==> config.mk <==
export PLATFORM = asap7
export DESIGN_NAME = sqrt_lut_arbiter
export DESIGN_NICKNAME = d
export VERILOG_FILES = /design/src/rtl/sqrt_lut_arbiter.sv
export SDC_FILE = /design/constraint.sdc
export NUM_CORES = 1
export LEC_CHECK = 0
export BUFFER_PORTS_ARGS = -buffer_cell BUFx2_ASAP7_75t_R
export CAP_MARGIN = 5
export CORE_AREA = 1.2 1.2 11.3 11.5
export CORNER = TC
export DETAILED_ROUTE_END_ITERATION = 12
export DIE_AREA = 0 0 12.5 12.7
export PLACE_DENSITY = 0.58
export SETUP_SLACK_MARGIN = 2.0
export SLEW_MARGIN = 20
export SYNTH_ARGS = -nofsm -noshare
export SYNTH_HDL_FRONTEND = slang
export SYNTH_SLANG_ARGS = --single-unit
==> constraint.sdc <==
# times in ps, capacitances in fF
create_clock -name clk_i -period 310 [get_ports clk_i]
set_input_delay 31 -clock clk_i [delete_from_list [all_inputs] [get_ports clk_i]]
set_output_delay 31 -clock clk_i [all_outputs]
set_load 2 [all_outputs]
==> src/rtl/sqrt_lut_arbiter.sv <==
`default_nettype none
// ============================================================================
// Module   : sqrt_lut_arbiter
// Brief    : Round-robin sharing of one sqrt LUT between two sample streams,
//            with negative clamping and tag-based result routing.
// Revision : 1.0
// ============================================================================
module sqrt_lut_arbiter #(
    parameter int DW  = 16,
    parameter int LAT = 2
) (
    input  logic          clk_i,
    input  logic          rstn_i,
    input  logic [DW-1:0] ch0_data_i,
    input  logic          ch0_valid_i,
    output logic          ch0_ready_o,
    input  logic [DW-1:0] ch1_data_i,
    input  logic          ch1_valid_i,
    output logic          ch1_ready_o,
    output logic [DW-1:0] lut_data_o,
    input  logic [DW-1:0] lut_data_i,
    output logic [DW-1:0] ch0_data_o,
    output logic          ch0_valid_o,
    output logic          ch0_neg_o,
    output logic [DW-1:0] ch1_data_o,
    output logic          ch1_valid_o,
    output logic          ch1_neg_o,
    input  logic          clr_i
);

    logic          r_last;      // 1: most recent grant went to ch1
    logic          w_gnt0;
    logic          w_gnt1;
    logic          w_issue;
    logic          w_neg;
    logic [DW-1:0] w_sel;
    // Stage 0 is aligned with lut_data_o; stage LAT is aligned with lut_data_i.
    logic [LAT:0]  r_tag_vld;
    logic [LAT:0]  r_tag_ch;

    assign w_gnt0      = rstn_i & ch0_valid_i & (~ch1_valid_i | r_last);
    assign w_gnt1      = rstn_i & ch1_valid_i & (~ch0_valid_i | ~r_last);
    assign ch0_ready_o = w_gnt0;
    assign ch1_ready_o = w_gnt1;
    assign w_issue     = w_gnt0 | w_gnt1;
    assign w_sel       = w_gnt1 ? ch1_data_i : ch0_data_i;
    assign w_neg       = w_issue & w_sel[DW-1];

    always_ff @(posedge clk_i) begin
        if (!rstn_i) begin
            r_last     <= 1'b1;
            lut_data_o <= '0;
            r_tag_vld  <= '0;
            r_tag_ch   <= '0;
        end else begin
            if (w_issue) begin
                r_last <= w_gnt1;
            end
            lut_data_o <= (w_issue && !w_neg) ? w_sel : '0;
            r_tag_vld  <= {r_tag_vld[LAT-1:0], w_issue};
            r_tag_ch   <= {r_tag_ch[LAT-1:0], w_gnt1};
        end
    end

    always_ff @(posedge clk_i) begin
        if (!rstn_i) begin
            ch0_data_o  <= '0;
            ch1_data_o  <= '0;
            ch0_valid_o <= 1'b0;
            ch1_valid_o <= 1'b0;
            ch0_neg_o   <= 1'b0;
            ch1_neg_o   <= 1'b0;
        end else begin
            ch0_valid_o <= r_tag_vld[LAT] & ~r_tag_ch[LAT];
            ch1_valid_o <= r_tag_vld[LAT] & r_tag_ch[LAT];
            if (r_tag_vld[LAT] && !r_tag_ch[LAT]) begin
                ch0_data_o <= lut_data_i;
            end
            if (r_tag_vld[LAT] && r_tag_ch[LAT]) begin
                ch1_data_o <= lut_data_i;
            end
            // A new negative sample outranks a simultaneous clear.
            ch0_neg_o <= (w_gnt0 & w_neg) | (ch0_neg_o & ~clr_i);
            ch1_neg_o <= (w_gnt1 & w_neg) | (ch1_neg_o & ~clr_i);
        end
    end

endmodule
`default_nettype wire
==> asap7_excerpts/config.mk <==
# From asap7/config.mk (excerpt)
# A value set with ?= is a default, which the design's own settings replace.
export DONT_USE_CELLS          = *x1p*_ASAP7* *xp*_ASAP7*
export DONT_USE_CELLS          += SDF* ICG*
export IO_PLACER_H             ?= M4
export IO_PLACER_V             ?= M5
export PLACE_DENSITY ?= 0.60
export MIN_ROUTING_LAYER       ?= M2
export MIN_CLK_ROUTING_LAYER   ?= M4
export MAX_ROUTING_LAYER       ?= M7
==> asap7_excerpts/tech.lef <==
# From asap7/lef/asap7_tech_1x_201209.lef (excerpt)
LAYER M2
  TYPE ROUTING ;
  DIRECTION HORIZONTAL ;
  WIDTH 0.018 ;
  PITCH 0.045 0.036 ;
END M2
LAYER M3
  TYPE ROUTING ;
  DIRECTION VERTICAL ;
  PITCH 0.036 ;
  WIDTH 0.018 ;
END M3
LAYER M4
  TYPE ROUTING ;
  DIRECTION HORIZONTAL ;
  PITCH 0.048 ;
  WIDTH 0.024 ;
END M4
LAYER M5
  TYPE ROUTING ;
  DIRECTION VERTICAL ;
  PITCH 0.048 ;
  WIDTH 0.024 ;
END M5
LAYER M6
  TYPE ROUTING ;
  DIRECTION HORIZONTAL ;
  PITCH 0.064 ;
  WIDTH 0.032 ;
END M6
LAYER M7
  TYPE ROUTING ;
  DIRECTION VERTICAL ;
  PITCH 0.064 ;
  WIDTH 0.032 ;
  TYPE ROUTING ;
  DIRECTION VERTICAL ;
END M7
# From asap7/lef/asap7sc7p5t_28_R_1x_220121a.lef (excerpt)
SITE asap7sc7p5t
  CLASS CORE ;
  SIZE 0.054 BY 0.270 ;
END asap7sc7p5t
==> asap7_excerpts/setRC.tcl <==
# From asap7/setRC.tcl (excerpt)
# Resistance in kohm and capacitance in fF, per um of wire. Final timing uses extracted values instead.
set_layer_rc -layer M2 -resistance 4.62311E-02 -capacitance 1.84542E-01
set_layer_rc -layer M3 -resistance 3.63251E-02 -capacitance 1.53955E-01
set_layer_rc -layer M4 -resistance 2.03083E-02 -capacitance 1.89434E-01
set_layer_rc -layer M5 -resistance 1.93005E-02 -capacitance 1.71593E-01
set_layer_rc -layer M6 -resistance 1.18619E-02 -capacitance 1.76146E-01
set_layer_rc -layer M7 -resistance 1.25311E-02 -capacitance 1.47030E-01
set_wire_rc -signal -resistance 3.23151E-02 -capacitance 1.73323E-01
set_wire_rc -clock -resistance 5.13971E-02 -capacitance 1.44549E-01
==> asap7_excerpts/cells.lib <==
/* An excerpt, not the whole library; the values are those that the flow read. Cells: for some kinds
   of gate, the type with the most total area after synthesis of run 1. It also covers part of the
   worst setup path after layout of run 1. Some of that path's arcs have their delay table, in full.
   The other tables are samples, cut to their first index points. Units and nominal conditions, the
   same in each file, are given once. Everything else is left out. */
/* asap7/lib/NLDM/asap7sc7p5t_INVBUF_RVT_TT_nldm_220122.lib.gz */
library (asap7sc7p5t_INVBUF_RVT_TT_nldm_211120) {
  delay_model : table_lookup;
  capacitive_load_unit (1,ff);
  leakage_power_unit : "1pW";
  time_unit : "1ps";
  voltage_unit : "1V";
  nom_temperature : 25;
  nom_voltage : 0.7;
  operating_conditions (PVT_0P7V_25C) {
    process : 1;
    temperature : 25;
    voltage : 0.7;
  }
  lu_table_template (delay_template_7x7_x1) {
    variable_1 : input_net_transition;
    variable_2 : total_output_net_capacitance;
  }
  cell (BUFx2_ASAP7_75t_R) {
    area : 0.0729;
    pin (Y) {
      direction : output;
      function : "A";
      max_capacitance : 92.16;
      timing () {
        related_pin : "A";
        timing_sense : positive_unate;
        timing_type : combinational;
        cell_fall (delay_template_7x7_x1) {
          index_1 ("5, 10, 20, 40, 80, 160, 320");
          index_2 ("1.44, 2.88, 5.76, 11.52, 23.04, 46.08, 92.16");
          values ( \
            "18.469, 21.5177, 26.7805, 36.4587, 55.2937, 92.8053, 167.651", \
            "20.1543, 23.2247, 28.4881, 38.1668, 57.0363, 94.5265, 169.396", \
            "23.8343, 26.8191, 32.0155, 41.7962, 60.6564, 98.2173, 173.081", \
            "30.2713, 33.4216, 38.7057, 48.4234, 67.1997, 104.667, 179.54", \
            "39.1506, 42.5447, 48.1008, 57.9234, 76.8625, 114.324, 189.127", \
            "51.4428, 55.2048, 61.1634, 71.2342, 90.1515, 127.804, 202.553", \
            "67.8243, 72.1925, 78.8022, 89.4095, 108.375, 145.638, 220.33" \
          );
        }
      }
    }
    pin (A) {
      direction : input;
      capacitance : 0.534279;
    }
  }
  cell (INVx1_ASAP7_75t_R) {
    area : 0.04374;
    leakage_power () {
      value : 51.1588;
    }
    pin (Y) {
      direction : output;
      function : "!A";
      max_capacitance : 46.08;
    }
    pin (A) {
      direction : input;
      capacitance : 0.619928;
    }
  }
}
/* asap7/lib/NLDM/asap7sc7p5t_OA_RVT_TT_nldm_211120.lib.gz */
library (asap7sc7p5t_OA_RVT_TT_nldm_211120) {
  lu_table_template (delay_template_7x7_x1) {
    variable_1 : input_net_transition;
    variable_2 : total_output_net_capacitance;
  }
  cell (OA211x2_ASAP7_75t_R) {
    area : 0.11664;
    leakage_power () {
      value : 158.446;
    }
    pin (Y) {
      direction : output;
      function : "(A1 * B * C) + (A2 * B * C)";
      max_capacitance : 92.16;
    }
    pin (A1) {
      direction : input;
      capacitance : 0.488092;
    }
    pin (A2) {
      direction : input;
      capacitance : 0.516908;
    }
    pin (B) {
      direction : input;
      capacitance : 0.393812;
    }
    pin (C) {
      direction : input;
      capacitance : 0.404454;
    }
  }
  cell (OAI21x1_ASAP7_75t_R) {
    area : 0.11664;
    pin (Y) {
      direction : output;
      function : "(!A1 * !A2) + (!B)";
      max_capacitance : 46.08;
      timing () {
        related_pin : "A1";
        timing_sense : negative_unate;
        timing_type : combinational;
        cell_rise (delay_template_7x7_x1) {
          index_1 ("5, 10, 20, 40, 80, 160, 320");
          index_2 ("0.72, 1.44, 2.88, 5.76, 11.52, 23.04, 46.08");
          values ( \
            "10.3316, 13.1814, 18.8372, 30.0249, 52.3277, 96.8692, 185.869", \
            "11.8486, 14.727, 20.4185, 31.5702, 53.9106, 98.4307, 187.404", \
            "14.9952, 18.023, 23.7343, 34.8714, 57.1136, 101.681, 190.586", \
            "19.4931, 23.4895, 30.292, 41.7025, 63.7443, 108.134, 197.146", \
            "25.6414, 30.8957, 39.9554, 54.438, 77.4349, 121.961, 210.727", \
            "34.0132, 41.0289, 53.0984, 72.1754, 102.44, 149.52, 238.686", \
            "46.4748, 55.475, 71.1027, 96.6761, 136.315, 198.535, 293.891" \
          );
        }
      }
    }
    pin (A1) {
      direction : input;
      capacitance : 1.1124;
    }
    pin (A2) {
      direction : input;
      capacitance : 0.952497;
    }
    pin (B) {
      direction : input;
      capacitance : 1.25069;
    }
  }
}
/* asap7/lib/NLDM/asap7sc7p5t_SEQ_RVT_TT_nldm_220123.lib */
library (asap7sc7p5t_SEQ_RVT_TT_nldm_220123) {
  lu_table_template (delay_template_7x7) {
    variable_1 : input_net_transition;
    variable_2 : total_output_net_capacitance;
  }
  power_lut_template (passive_power_template_7x1) {
    variable_1 : input_transition_time;
  }
  cell (DFFHQNx1_ASAP7_75t_R) {
    area : 0.2916;
    leakage_power () {
      value : 229.737;
    }
    pin (QN) {
      direction : output;
      function : "IQN";
      max_capacitance : 46.08;
      timing () {
        related_pin : "CLK";
        timing_sense : non_unate;
        timing_type : rising_edge;
        cell_fall (delay_template_7x7) {
          index_1 ("5, 10, 20, 40, 80, 160, 320");
          index_2 ("0.72, 1.44, 2.88, 5.76, 11.52, 23.04, 46.08");
          values ( \
            "45.3965, 50.6291, 58.9449, 71.3712, 92.0028, 130.155, 205.035", \
            "47.1353, 52.3665, 60.6831, 73.1098, 93.7363, 131.906, 206.78", \
            "50.4067, 55.6394, 63.9543, 76.3841, 97.0178, 135.181, 210.049", \
            "56.0443, 61.2689, 69.5821, 82.014, 102.663, 140.816, 215.688", \
            "63.7522, 69.0054, 77.3232, 89.7627, 110.403, 148.556, 223.446", \
            "74.2208, 79.4393, 87.7537, 100.194, 120.85, 159.017, 233.905", \
            "88.24, 93.4425, 101.744, 114.199, 134.848, 173.039, 247.907" \
          );
        }
      }
    }
    pin (CLK) {
      direction : input;
      capacitance : 0.474736;
      internal_power () {
        when : "(!D * !QN)";
        fall_power (passive_power_template_7x1) {
          index_1 ("5, 10, 20");
          values ( \
            "0.573837, 0.570405, 0.564506" \
          );
        }
      }
    }
    pin (D) {
      direction : input;
      capacitance : 0.558822;
    }
    ff (IQN,IQNN) {
      clocked_on : "CLK";
      next_state : "!D";
    }
  }
}
/* asap7/lib/NLDM/asap7sc7p5t_SIMPLE_RVT_TT_nldm_211120.lib.gz */
library (asap7sc7p5t_SIMPLE_RVT_TT_nldm_211120) {
  cell (AND2x2_ASAP7_75t_R) {
    area : 0.08748;
    leakage_power () {
      value : 149.786;
    }
    pin (Y) {
      direction : output;
      function : "(A * B)";
      max_capacitance : 92.16;
    }
    pin (A) {
      direction : input;
      capacitance : 0.483326;
    }
    pin (B) {
      direction : input;
      capacitance : 0.526322;
    }
  }
}
* Cells and area after synthesis of run 1, for the excerpt's cell types
Instances and area:
- DFFHQNx1 | number 59, total area 17.204 um^2
- OA211x2 | number 34, total area 3.966 um^2
- INVx1 | number 58, total area 2.537 um^2
- AND2x2 | number 22, total area 1.925 um^2
- BUFx2 | number 8, total area 0.583 um^2
- OAI21x1 | number 1, total area 0.117 um^2
- types not in the excerpt (16) | number 84, total area 8.456 um^2
- total | number 266, total area 34.788 um^2

* Slew, load and delay along the final worst setup path of run 1
With extracted wires. A load is pins plus wire; the timer also models wire resistance, so a delay can differ from the table's value at that load.
Start of the path: path type flip-flop to output port, launch clock arrival 61.7 ps
Arc by arc:
- DFFHQNx1 | timing arc CLK to QN, edge in and out rise to fall, input wire delay 0.0 ps, input transition 32.7 ps, fanout 4, load 3.76 fF, cell delay 71.2 ps, output arrival 132.9 ps
- OAI21x1 | timing arc A1 to Y, edge in and out fall to rise, input wire delay 0.4 ps, input transition 41.9 ps, fanout 2, load 3.09 fF, cell delay 31.5 ps, output arrival 164.8 ps
- INVx4 | timing arc A to Y, edge in and out rise to fall, input wire delay 0.2 ps, input transition 39.6 ps, fanout 17, load 15.72 fF, cell delay 26.4 ps, output arrival 191.4 ps
- BUFx2 | timing arc A to Y, edge in and out fall to fall, input wire delay 2.6 ps, input transition 38.6 ps, fanout 1, load 2.48 fF, cell delay 32.0 ps, output arrival 225.9 ps
At the end point: data arrival time 226.2 ps, required time 279.0 ps, slack 52.8 ps

==> PnR_summary.wiki, run 1 <==
{| class="wikitable"
! Metric !! Value
|-
| Outcome || complete, no violations
|-
| Fin. max-slew vios || 0
|-
| Fill cell total of the finished layout || 551
|-
| Overall power consumption || 523 uW
|-
| Post-place setup slack || ~90 ps
|-
| Aggregate global routing overflow || 0
|-
| Setup-failing EPs final || 0
|-
| Min Clock Period, post-route || 257 ps
|-
| Library cell occupying the most area in the post-synthesis netlist || DFFHQNx1
|-
| Via count || 2701
|-
| Static Leak || 49.0 nW
|-
| Final HPWL from detailed placement || around 540 um
|-
| Cell Count, Final, Fillers Out || 499
|-
| Pre-antenna DRT Iters || 3
|-
| Share of synthesized flip-flops with an asynchronous set or reset || 0%
|-
| Nets || 473
|-
| Synth area leaders || DFFHQNx1 49%, OA211x2 11%, INVx1 7.3%
|-
| Avg WL per Cell || 1.50 um
|-
| Skew final || 5.27 ps
|-
| Number of register bits inferred by synthesis || 59
|-
| Htree depth || 3
|-
| Power per standard cell area || 10600 nW/um^2
|-
| Worst hold-check path type || input pin to flop
|-
| Area growth from synthesis to layout || 41.6%
|-
| Highest metal layer with signal wires || M5
|-
| Total clock buffers created by CTS || 9
|-
| First-pass GRT wire length || 1140 um
|-
| Netlist Area Pre-Place || 34.8 sq um
|-
| Worst slew margin relative to its limit || a little over half
|-
| Fraction of layout instances using a drive strength above 1 || between 60% and 70%
|-
| Placement Rows || 37
|-
| Worst setup SP type || flop
|-
| Number of port buffers || between 100 and 150
|-
| Antenna diode instance count || 0
|-
| Switching share of power || a little under a quarter
|-
| M4 wire len || 132 um
|-
| Largest fanout on the critical path || 17
|-
| Highest clock rate || 3890 MHz
|-
| Min-delay src || ch0_data_i[0]
|-
| Arrival time at the worst endpoint || 226 ps
|-
| Sequential-to-total area share from yosys stat || between 40% and 50%
|-
| Share of the synthesized area in the top cell type || between 40% and 50%
|-
| Sinks on Clock Net || 59
|-
| Kind of capture point of the worst setup path || output port
|-
| Seq pwr share || 45.1%
|-
| IO Count || 107
|-
| Via count of the first global-routing pass || 2443
|-
| Routability congestion estimate || 0.513
|-
| Die Area || 159 sq um
|-
| M3 routed wirelength || 309 um
|-
| Pin slew with the least headroom to its limit || ~150 ps
|-
| Worst flop-to-flop path startpoint || r_last
|-
| Final total negative setup slack || 0 ps
|-
| Wirelength, routed || around 750 um
|-
| Worst hold endpoint || lut_data_o[0]
|-
| Switch Pwr || ~120 uW
|-
| Main flop type after synthesis || DFFHQNx1
|-
| Die outline height || 12.7 um
|-
| Unrepaired setup endpoints after global routing || no
|-
| CTS tree || done
|-
| Final Hold Vio Count || 0
|-
| Hold path depth || 3
|-
| Die span in x || 12.5 um
|-
| Clk network pwr share || 41.8%
|-
| Worst reg2reg endpoint || lut_data_o[5]
|-
| Number of nets with antenna violations after detailed routing || 0
|-
| WS Path Type || flop to output port
|-
| Worst Slack Setup Final || 52.8 ps
|-
| Total of warnings raised by yosys || 1
|-
| Internal Dissipation || 402 uW
|-
| Number of unique standard cell types used by synthesis || 22
|-
| Crit share post-route || around 83%
|-
| Max Cap Viol || 0
|-
| Maximum number of pins on one net before global-route repair || 42
|-
| Largest voltage drop on the vdd net || 3160 uV
|-
| Library cell with the highest instance count after synthesis || DFFHQNx1
|-
| Total GRT Usage || 5.71%
|-
| Commonest cells in the netlist || 59 x DFFHQNx1, 58 x INVx1, 34 x OA211x2
|-
| Mapped Avg Cell Area || ~0.13 sq um
|-
| Share of power burned in combinational logic || 13.1%
|-
| Remaining routing DRC violations || 0
|-
| Initial Utilization || 34.7%
|-
| Clock latency of the later-clocked register in the worst-skew pair || 62 ps
|-
| Worst reg-to-reg path cell count || 5
|-
| Clock Tree Root || BUFx2
|-
| Iteration-0 DRC Markers || 70
|-
| WP data required || 279 ps
|-
| Placed Cells || between 400 and 500
|-
| Register-to-register setup slack || 77 ps
|-
| Clock Pin Slew Worst Setup and Hold Paths || 33 ps
|-
| M2 Wirelength || 277 um
|-
| Core Area || 100 sq um
|-
| Syn Nets || 319
|-
| Avg Vias per Cell || ~5.4
|-
| Number of buffers on the longest clock path || 2
|-
| Synthesized instance count || 266
|-
| Number of gates resized after CTS || 0
|}
timing repair:
| action | CTS | global route |
|---|---|---|
| setup buffers | 0 | 0 |
| hold buffers | 20 | 29 |
| endpoints found under the hold margin | 34 | 15 |
cell usage in the layout, fill, tap and decap left out:
cell      Yosys  routed
AND2x2       22      22
AND2x4       10      10
AND3x1        4       4
AO21x1       16      16
AO22x1        1       1
AO32x1        1       1
BUFx10        0       2
BUFx2         8     164
BUFx24        0       2
BUFx3         4       3
BUFx4f        0       1
DFFHQNx1     59      59
INVx1        58      58
INVx2         1       1
INVx3         1       2
INVx4         1       1
INVx6         0       1
NAND2x1      18      18
NOR2x1        5       5
OA211x2      34      34
OA21x2       17      17
OAI21x1       1       1
OR2x2         1       1
TIELOx1       1       1
cell type report:
class | count | area [sq um] | share of cell area, %
tie cells | 1 | 0.0437 | 0.0888
repair buffers | 158 | 11.6 | 23.5
well taps | 74 | 2.16 | 4.38
multi-input cells | 130 | 13.3 | 27.0
clock buffers | 14 | 2.06 | 4.17
inverters | 61 | 2.76 | 5.59
clock inverters | 2 | 0.190 | 0.385
flip-flops and latches | 59 | 17.2 | 34.9
state kept, by name, indices dropped and copies added (netlist names), 3 cells and up:
name        count
ch0_data_o     16
ch1_data_o     16
lut_data_o     16
r_tag_ch        3
r_tag_vld       3
metal layers:
layer	GRT usage [%]	vias up
M4	5.44	46
M2	12.0	1348
M5	2.02	0
M1	-	1142
M6	0	0
M3	9.21	165
M7	0	-
power by group through the flow:
stage | clock network, mW | logic [mW] | registers, mW
6_report | 0.219 | 0.0684 | 0.236
5_1_grt | 0.229 | 0.0722 | 0.236
4_1_cts | 0.222 | 0.0635 | 0.236
3_5_place_dp | 0 | 0.0590 | 0.246
3_3_place_gp | 0 | 0.0588 | 0.246
2_1_floorplan | 0 | 0.0375 | 0.245
worst max-delay path by stage:
| stage | start | end | slack, ps | depth (start not counted) |
|---|---|---|---|---|
| detailed placement | r_tag_ch[2] | ch1_data_o[13] | 90 | 2 |
| global placement | r_tag_ch[2] | ch1_data_o[14] | 91 | 2 |
| finish | r_last | ch1_ready_o | 53 | 3 |
| CTS | r_last | ch1_ready_o | 51 | 3 |
| global route | r_last | ch1_ready_o | 40 | 3 |
| floorplan | r_last | lut_data_o[10] | 103 | 5 |
cell families after synthesis:
| kind of cell | count (synthesis) | share of synthesized area (%) |
|---|---|---|
| buf+inv | 76 | 12.2 |
| compound gates | 70 | 21.5 |
| simple gates | 60 | 16.8 |
| flops | 59 | 49.5 |
| other cells | 1 | 0.126 |
critical path: stages, from the launching register on:
cell      delay [ps]
DFFHQNx1          71
OAI21x1           32
INVx4             26
BUFx2             32
through the flow:
step / util, % / area [sq um] / hold WS, ps
finish: 49.1 / 49.3 / 6.92
global route: 49.1 / 49.3 / 0.0476
CTS: 47.0 / 47.2 / 0.814
detailed placement: 43.3 / 43.4 / 49.3
global placement: 43.3 / 43.4 / 49.2
floorplan: - / 34.8 / 38.0
No activity file was read; power rests on OpenSTA's default activity.
==> run 2, diff against run 1 <==
PLACE_DENSITY = 0.61   (was 0.58)
clock period = 225 ps   (was 310 ps; I/O delays follow)
==> PnR_summary.wiki, run 2 (synthesized netlist as in run 1, its figures left out) <==
{| class="wikitable"
! Metric !! Value
|-
| Pin slew with the least headroom to its limit || 115 ps (-31.4 ps)
|-
| Routability congestion estimate || 0.538 (+4.9%)
|-
| M2 Wirelength || 294 um (+6.1%)
|-
| Nets || 494 (+4.4%)
|-
| Avg WL per Cell || 1.54 um (+3.0%)
|-
| Die Area || 159 sq um (unchanged)
|-
| Final total negative setup slack || -16.9 ps (-16.9 ps)
|-
| Total clock buffers created by CTS || 9 (unchanged)
|-
| Final HPWL from detailed placement || 563 um (+3.2%)
|-
| Number of buffers on the longest clock path || 2 (unchanged)
|-
| Area growth from synthesis to layout || 46.7%
|-
| Iteration-0 DRC Markers || 40 (-43%)
|-
| Internal Dissipation || 542 uW (+35%)
|-
| WP data required || 274 ps (-5 ps)
|-
| Total GRT Usage || 6.20% (+0.49 points)
|-
| Clock Pin Slew Worst Setup and Hold Paths || 33 ps (about the same)
|-
| Smallest hold slack || 4.88 ps (-2.04 ps)
|-
| Outcome || finished, violations left
|-
| Biggest registers after layout || ch0_data_o: 16 flops, ch1_data_o: 16 flops, lut_data_o: 16 flops
|-
| Worst slew margin relative to its limit || 64.2% (+9.8 points)
|-
| Placement Rows || 37 (unchanged)
|-
| Min Clock Period, post-route || 227 ps
|-
| CTS tree || done
|-
| Clk network pwr share || 40.0% (-1.8 points)
|-
| Setup-failing EPs final || 12 (+12)
|-
| Max Cap Viol || 0 (unchanged)
|-
| Initial Utilization || 34.7% (unchanged)
|-
| Sinks on Clock Net || 59 (unchanged)
|-
| Arrival time at the worst endpoint || 276 ps (+50 ps)
|-
| Worst setup SP type || flop
|-
| Seq pwr share || 45.6% (+0.5 points)
|-
| Clock latency of the later-clocked register in the worst-skew pair || 62 ps (about the same)
|-
| Share of power burned in combinational logic || 14.4% (+1.3 points)
|-
| Switching share of power || 23.8% (+0.66 points)
|-
| Die outline height || 12.7 um (unchanged)
|-
| Leading cell type in the layout, fill and taps excluded || BUFx2
|-
| First-pass GRT wire length || 1260 um (+11%)
|-
| Violations in the final reports || negative setup slack
|-
| Clock Tree Root || BUFx2
|-
| Placed Cells || 438 (+0.92%)
|-
| Via count of the first global-routing pass || 2725 (+12%)
|-
| Htree depth || 3 (unchanged)
|-
| Highest clock rate || 4400 MHz
|-
| Worst hold-check path type || input pin to flop
|-
| Number of port buffers || 106 (unchanged)
|-
| Worst Slack Setup Final || -2.24 ps (-55.0 ps)
|-
| Power per standard cell area || 14000 nW/um^2 (+31%)
|-
| IO Count || 107 (unchanged)
|-
| Wirelength, routed || 803 um (+7.4%)
|-
| Static Leak || 51.2 nW (+4.4%)
|-
| Largest voltage drop on the vdd net || 5040 uV (+59%)
|-
| Die span in x || 12.5 um (unchanged)
|-
| Final Hold Vio Count || 0 (unchanged)
|-
| Aggregate global routing overflow || 0 (unchanged)
|-
| Cell Count, Final, Fillers Out || 520 (+4.2%)
|-
| Fin. max-slew vios || 0 (unchanged)
|-
| Largest fanout on the critical path || 15 (-2)
|-
| Kind of capture point of the worst setup path || flop
|-
| Remaining routing DRC violations || 0 (unchanged)
|-
| Avg Vias per Cell || 5.40 (-0.24%)
|-
| Commonest cells after routing, fill and taps aside || 176 x BUFx2, 59 x DFFHQNx1, 58 x INVx1
|-
| Unrepaired setup endpoints after global routing || yes
|-
| M4 wire len || 134 um (+1.5%)
|-
| WS Path Type || flop to flop
|-
| Via count || 2808 (+4.0%)
|-
| Overall power consumption || 712 uW (+36%)
|-
| Antenna diode instance count || 0 (unchanged)
|-
| Pre-antenna DRT Iters || 2 (-1)
|-
| Post-place setup slack || 14.1 ps (-75.5 ps)
|-
| Fraction of layout instances using a drive strength above 1 || 63.2% (+1.8 points)
|-
| Number of nets with antenna violations after detailed routing || 0 (unchanged)
|-
| Switch Pwr || 170 uW (+40%)
|-
| Crit share post-route || 101%
|-
| Core Area || 100 sq um (unchanged)
|-
| Maximum number of pins on one net before global-route repair || 42 (unchanged)
|-
| Skew final || 5.81 ps (+0.543 ps)
|-
| M3 routed wirelength || 338 um (+9.4%)
|}
## run 2: critical path: stages (launching register included)
cell	delay [ps]
DFFHQNx1	69
NAND2x1	22
BUFx3	22
AND3x1	25
OA21x2	44
OA21x2	30
## run 2: layout make-up
| class | count | area, sq um |
|---|---|---|
| clock inverter | 3 | 0.248 |
| timing repair buffer | 179 | 13.5 |
| sequential | 59 | 17.2 |
| fill | 514 | 49.3 |
| clock buffer | 13 | 1.85 |
| tap | 74 | 2.16 |
| multi-input combinational | 130 | 13.3 |
| inverter | 61 | 2.76 |
| tie | 1 | 0.0437 |
## run 2: path summary, 6_finish.rpt
check / slack [ps] / to / cells past startpoint / startpoint
hold reg to reg: 43 / r_tag_ch[2] / 1 / r_tag_ch[1]
hold / removal: 5 / ch0_neg_o / 4 / clr_i
setup / recovery: -2 / lut_data_o[12] / 5 / r_last
setup reg to reg: -2 / lut_data_o[12] / 5 / r_last
## run 2: routing by layer
| metal | GRT usage (%) | vias up |
|---|---|---|
| M5 | 2.53 | 2 |
| M2 | 12.1 | 1384 |
| M6 | 0 | 0 |
| M4 | 5.31 | 46 |
| M3 | 10.9 | 192 |
| M1 | - | 1184 |
| M7 | 0 | - |
## run 2: per-stage QoR
step / utilization (%) / area (sq um)
2_1_floorplan: - / 34.8
3_3_place_gp: 43.9 / 44.0
3_5_place_dp: 43.9 / 44.0
4_1_cts: 50.0 / 50.1
5_1_grt: 50.9 / 51.0
6_report: 50.9 / 51.0
## run 2: repair_timing
action	in CTS	in global routing
gates resized for setup	1	2
hold buffers	51	12
setup buffers	3	0
hold endpoints to repair	51	19
pin swaps	2	0
cloned	0	0
endpoints found under the setup margin	2	18
## run 2: power groups by stage
stage | registers, mW | clock network [mW] | logic (mW)
6_report | 0.325 | 0.285 | 0.102
5_1_grt | 0.325 | 0.300 | 0.108
4_1_cts | 0.325 | 0.288 | 0.0992
3_5_place_dp | 0.339 | 0 | 0.0825
3_3_place_gp | 0.338 | 0 | 0.0822
2_1_floorplan | 0.338 | 0 | 0.0516
==> run 3, diff against run 2 <==
SKIP_CTS_REPAIR_TIMING = 1   (was not set)
clock period = 285 ps   (was 225 ps; I/O delays follow)
==> PnR_summary.wiki, run 3 (synthesized netlist as in run 1, its figures left out) <==
{| class="wikitable"
! Metric !! Value
|-
| Outcome || complete, no violations
|-
| Placement Cell Area || 43.5 sq um (-1.1%)
|-
| Cell Count, Final, Fillers Out || 502 (-3.5%)
|-
| Area growth from synthesis to layout || 40.8%
|-
| Avg WL per Cell || 1.51 um (-2.3%)
|-
| Maximum number of pins on one net before global-route repair || 42 (unchanged)
|-
| Largest voltage drop on the vdd net || 4520 uV (-10%)
|-
| Biggest registers after layout || ch0_data_o: 16 flops, ch1_data_o: 16 flops, lut_data_o: 16 flops
|-
| Total clock buffers created by CTS || 9 (unchanged)
|-
| Antenna diode instance count || 0 (unchanged)
|-
| Die Area || 159 sq um (unchanged)
|-
| Remaining routing DRC violations || 0 (unchanged)
|-
| Initial Utilization || 34.7% (unchanged)
|-
| Multi-input gate area in the final layout || 13.3 sq um (unchanged)
|-
| Largest fanout on the critical path || 17 (+2)
|-
| CTS tree || done
|-
| Wirelength, routed || 757 um (-5.7%)
|-
| Sinks on Clock Net || 59 (unchanged)
|-
| Post-route standard cell area excluding fillers || 49.0 sq um (-4.1%)
|-
| Static Leak || 48.5 nW (-5.3%)
|-
| Smallest hold slack || 4.77 ps (-0.106 ps)
|-
| Final total negative setup slack || 0 ps (+16.9 ps)
|-
| M2 Wirelength || 285 um (-3.1%)
|-
| Die outline height || 12.7 um (unchanged)
|-
| Final Hold Vio Count || 0 (unchanged)
|-
| WS Path Type || flop to output port
|-
| Min Clock Period, post-route || 263 ps
|-
| Avg Vias per Cell || 5.37 (-0.55%)
|-
| Clock latency of the later-clocked register in the worst-skew pair || 61 ps (about the same)
|-
| Worst slew margin relative to its limit || 53.2% (-11 points)
|-
| Utilization after layout || 48.8% (-2.1 points)
|-
| Via count || 2696 (-4.0%)
|-
| Placement Rows || 37 (unchanged)
|-
| IO Count || 107 (unchanged)
|-
| Core Area || 100 sq um (unchanged)
|-
| WP data required || 257 ps (-18 ps)
|-
| Power per standard cell area || 10600 nW/um^2 (-24%)
|-
| Nets || 476 (-3.6%)
|-
| Final HPWL from detailed placement || 558 um (-0.73%)
|-
| Max Cap Viol || 0 (unchanged)
|-
| Fin. max-slew vios || 0 (unchanged)
|-
| Highest clock rate || about 3800 MHz
|-
| Arrival time at the worst endpoint || 235 ps (-42 ps)
|-
| Setup-failing EPs final || 0 (-12)
|-
| Number of port buffers || 106 (unchanged)
|-
| Worst hold-check path type || input pin to flop
|-
| Htree depth || 3 (unchanged)
|-
| Total GRT Usage || 5.74% (-0.46 points)
|-
| Commonest cells after routing, fill and taps aside || 167 x BUFx2, 59 x DFFHQNx1, 58 x INVx1
|-
| Aggregate global routing overflow || 0 (unchanged)
|-
| Unrepaired setup endpoints after global routing || no
|-
| Clock Pin Slew Worst Setup and Hold Paths || 33 ps (about the same)
|-
| Iteration-0 DRC Markers || 57 (+43%)
|-
| Skew final || 4.80 ps (-1.01 ps)
|-
| Register-to-register setup slack || 52 ps (+55 ps)
|-
| Routability congestion estimate || 0.518 (-3.8%)
|-
| Fill cell total of the finished layout || 527 (+2.5%)
|-
| Via count of the first global-routing pass || 2496 (-8.4%)
|-
| Placed Cells || 435 (-0.68%)
|-
| Kind of capture point of the worst setup path || output port
|-
| Crit share post-route || 92.4%
|-
| Number of buffers on the longest clock path || 2 (unchanged)
|-
| M4 wire len || 132 um (-1.5%)
|-
| Leading cell type in the layout, fill and taps excluded || BUFx2
|-
| Clock Tree Root || BUFx2
|-
| Worst setup SP type || flop
|-
| Flip-flop and latch area || 17.2 sq um (unchanged)
|-
| First-pass GRT wire length || 1160 um (-8.1%)
|-
| Die span in x || 12.5 um (unchanged)
|-
| M3 routed wirelength || 304 um (-10%)
|-
| Number of nets with antenna violations after detailed routing || 0 (unchanged)
|-
| Pre-antenna DRT Iters || 3 (+1)
|-
| Pin slew with the least headroom to its limit || 150 ps (+35.0 ps)
|-
| Fraction of layout instances using a drive strength above 1 || 61.7% (-1.5 points)
|}
run 3: critical path, stage by stage (launching register included):
cell and delay [ps]:
DFFHQNx1 70, OAI21x1 37, INVx4 29, BUFx2 33
run 3: final cells by class:
| class | count | share of cell area, % |
|---|---|---|
| Clock buffer | 12 | 2.80 |
| Tap cell | 74 | 4.41 |
| Multi-Input combinational cell | 130 | 27.2 |
| Clock inverter | 4 | 0.714 |
| Sequential cell | 59 | 35.1 |
| Tie cell | 1 | 0.0893 |
| Timing Repair Buffer | 161 | 24.1 |
| Inverter | 61 | 5.63 |
run 3: layer usage:
metal	GRT usage, %	part of all wire, %
M2	11.8	38
M7	0	0
M6	0	0
M4	5.36	17
M5	2.51	4.5
M3	9.21	40
run 3: power by group:
| group | internal, mW | switching [mW] |
|---|---|---|
| logic | 0.0438 | 0.0312 |
| clock network | 0.0915 | 0.0981 |
| registers | 0.253 | 0.00291 |
run 3: per-stage QoR:
step / power [mW] / setup WS, ps
4_1_cts: 0.514 / 20.3
2_1_floorplan: 0.308 / 78.0
6_report: 0.521 / 21.8
3_5_place_dp: 0.332 / 64.8
5_1_grt: 0.537 / 7.55
3_3_place_gp: 0.331 / 68.0
run 3: final timing paths:
check | start | to | cells past startpoint
max | r_last | ch1_ready_o | 3
min | rstn_i | r_tag_ch[0] | 4
min reg2reg | r_tag_ch[0] | r_tag_ch[1] | 1
max reg2reg | r_last | lut_data_o[7] | 5
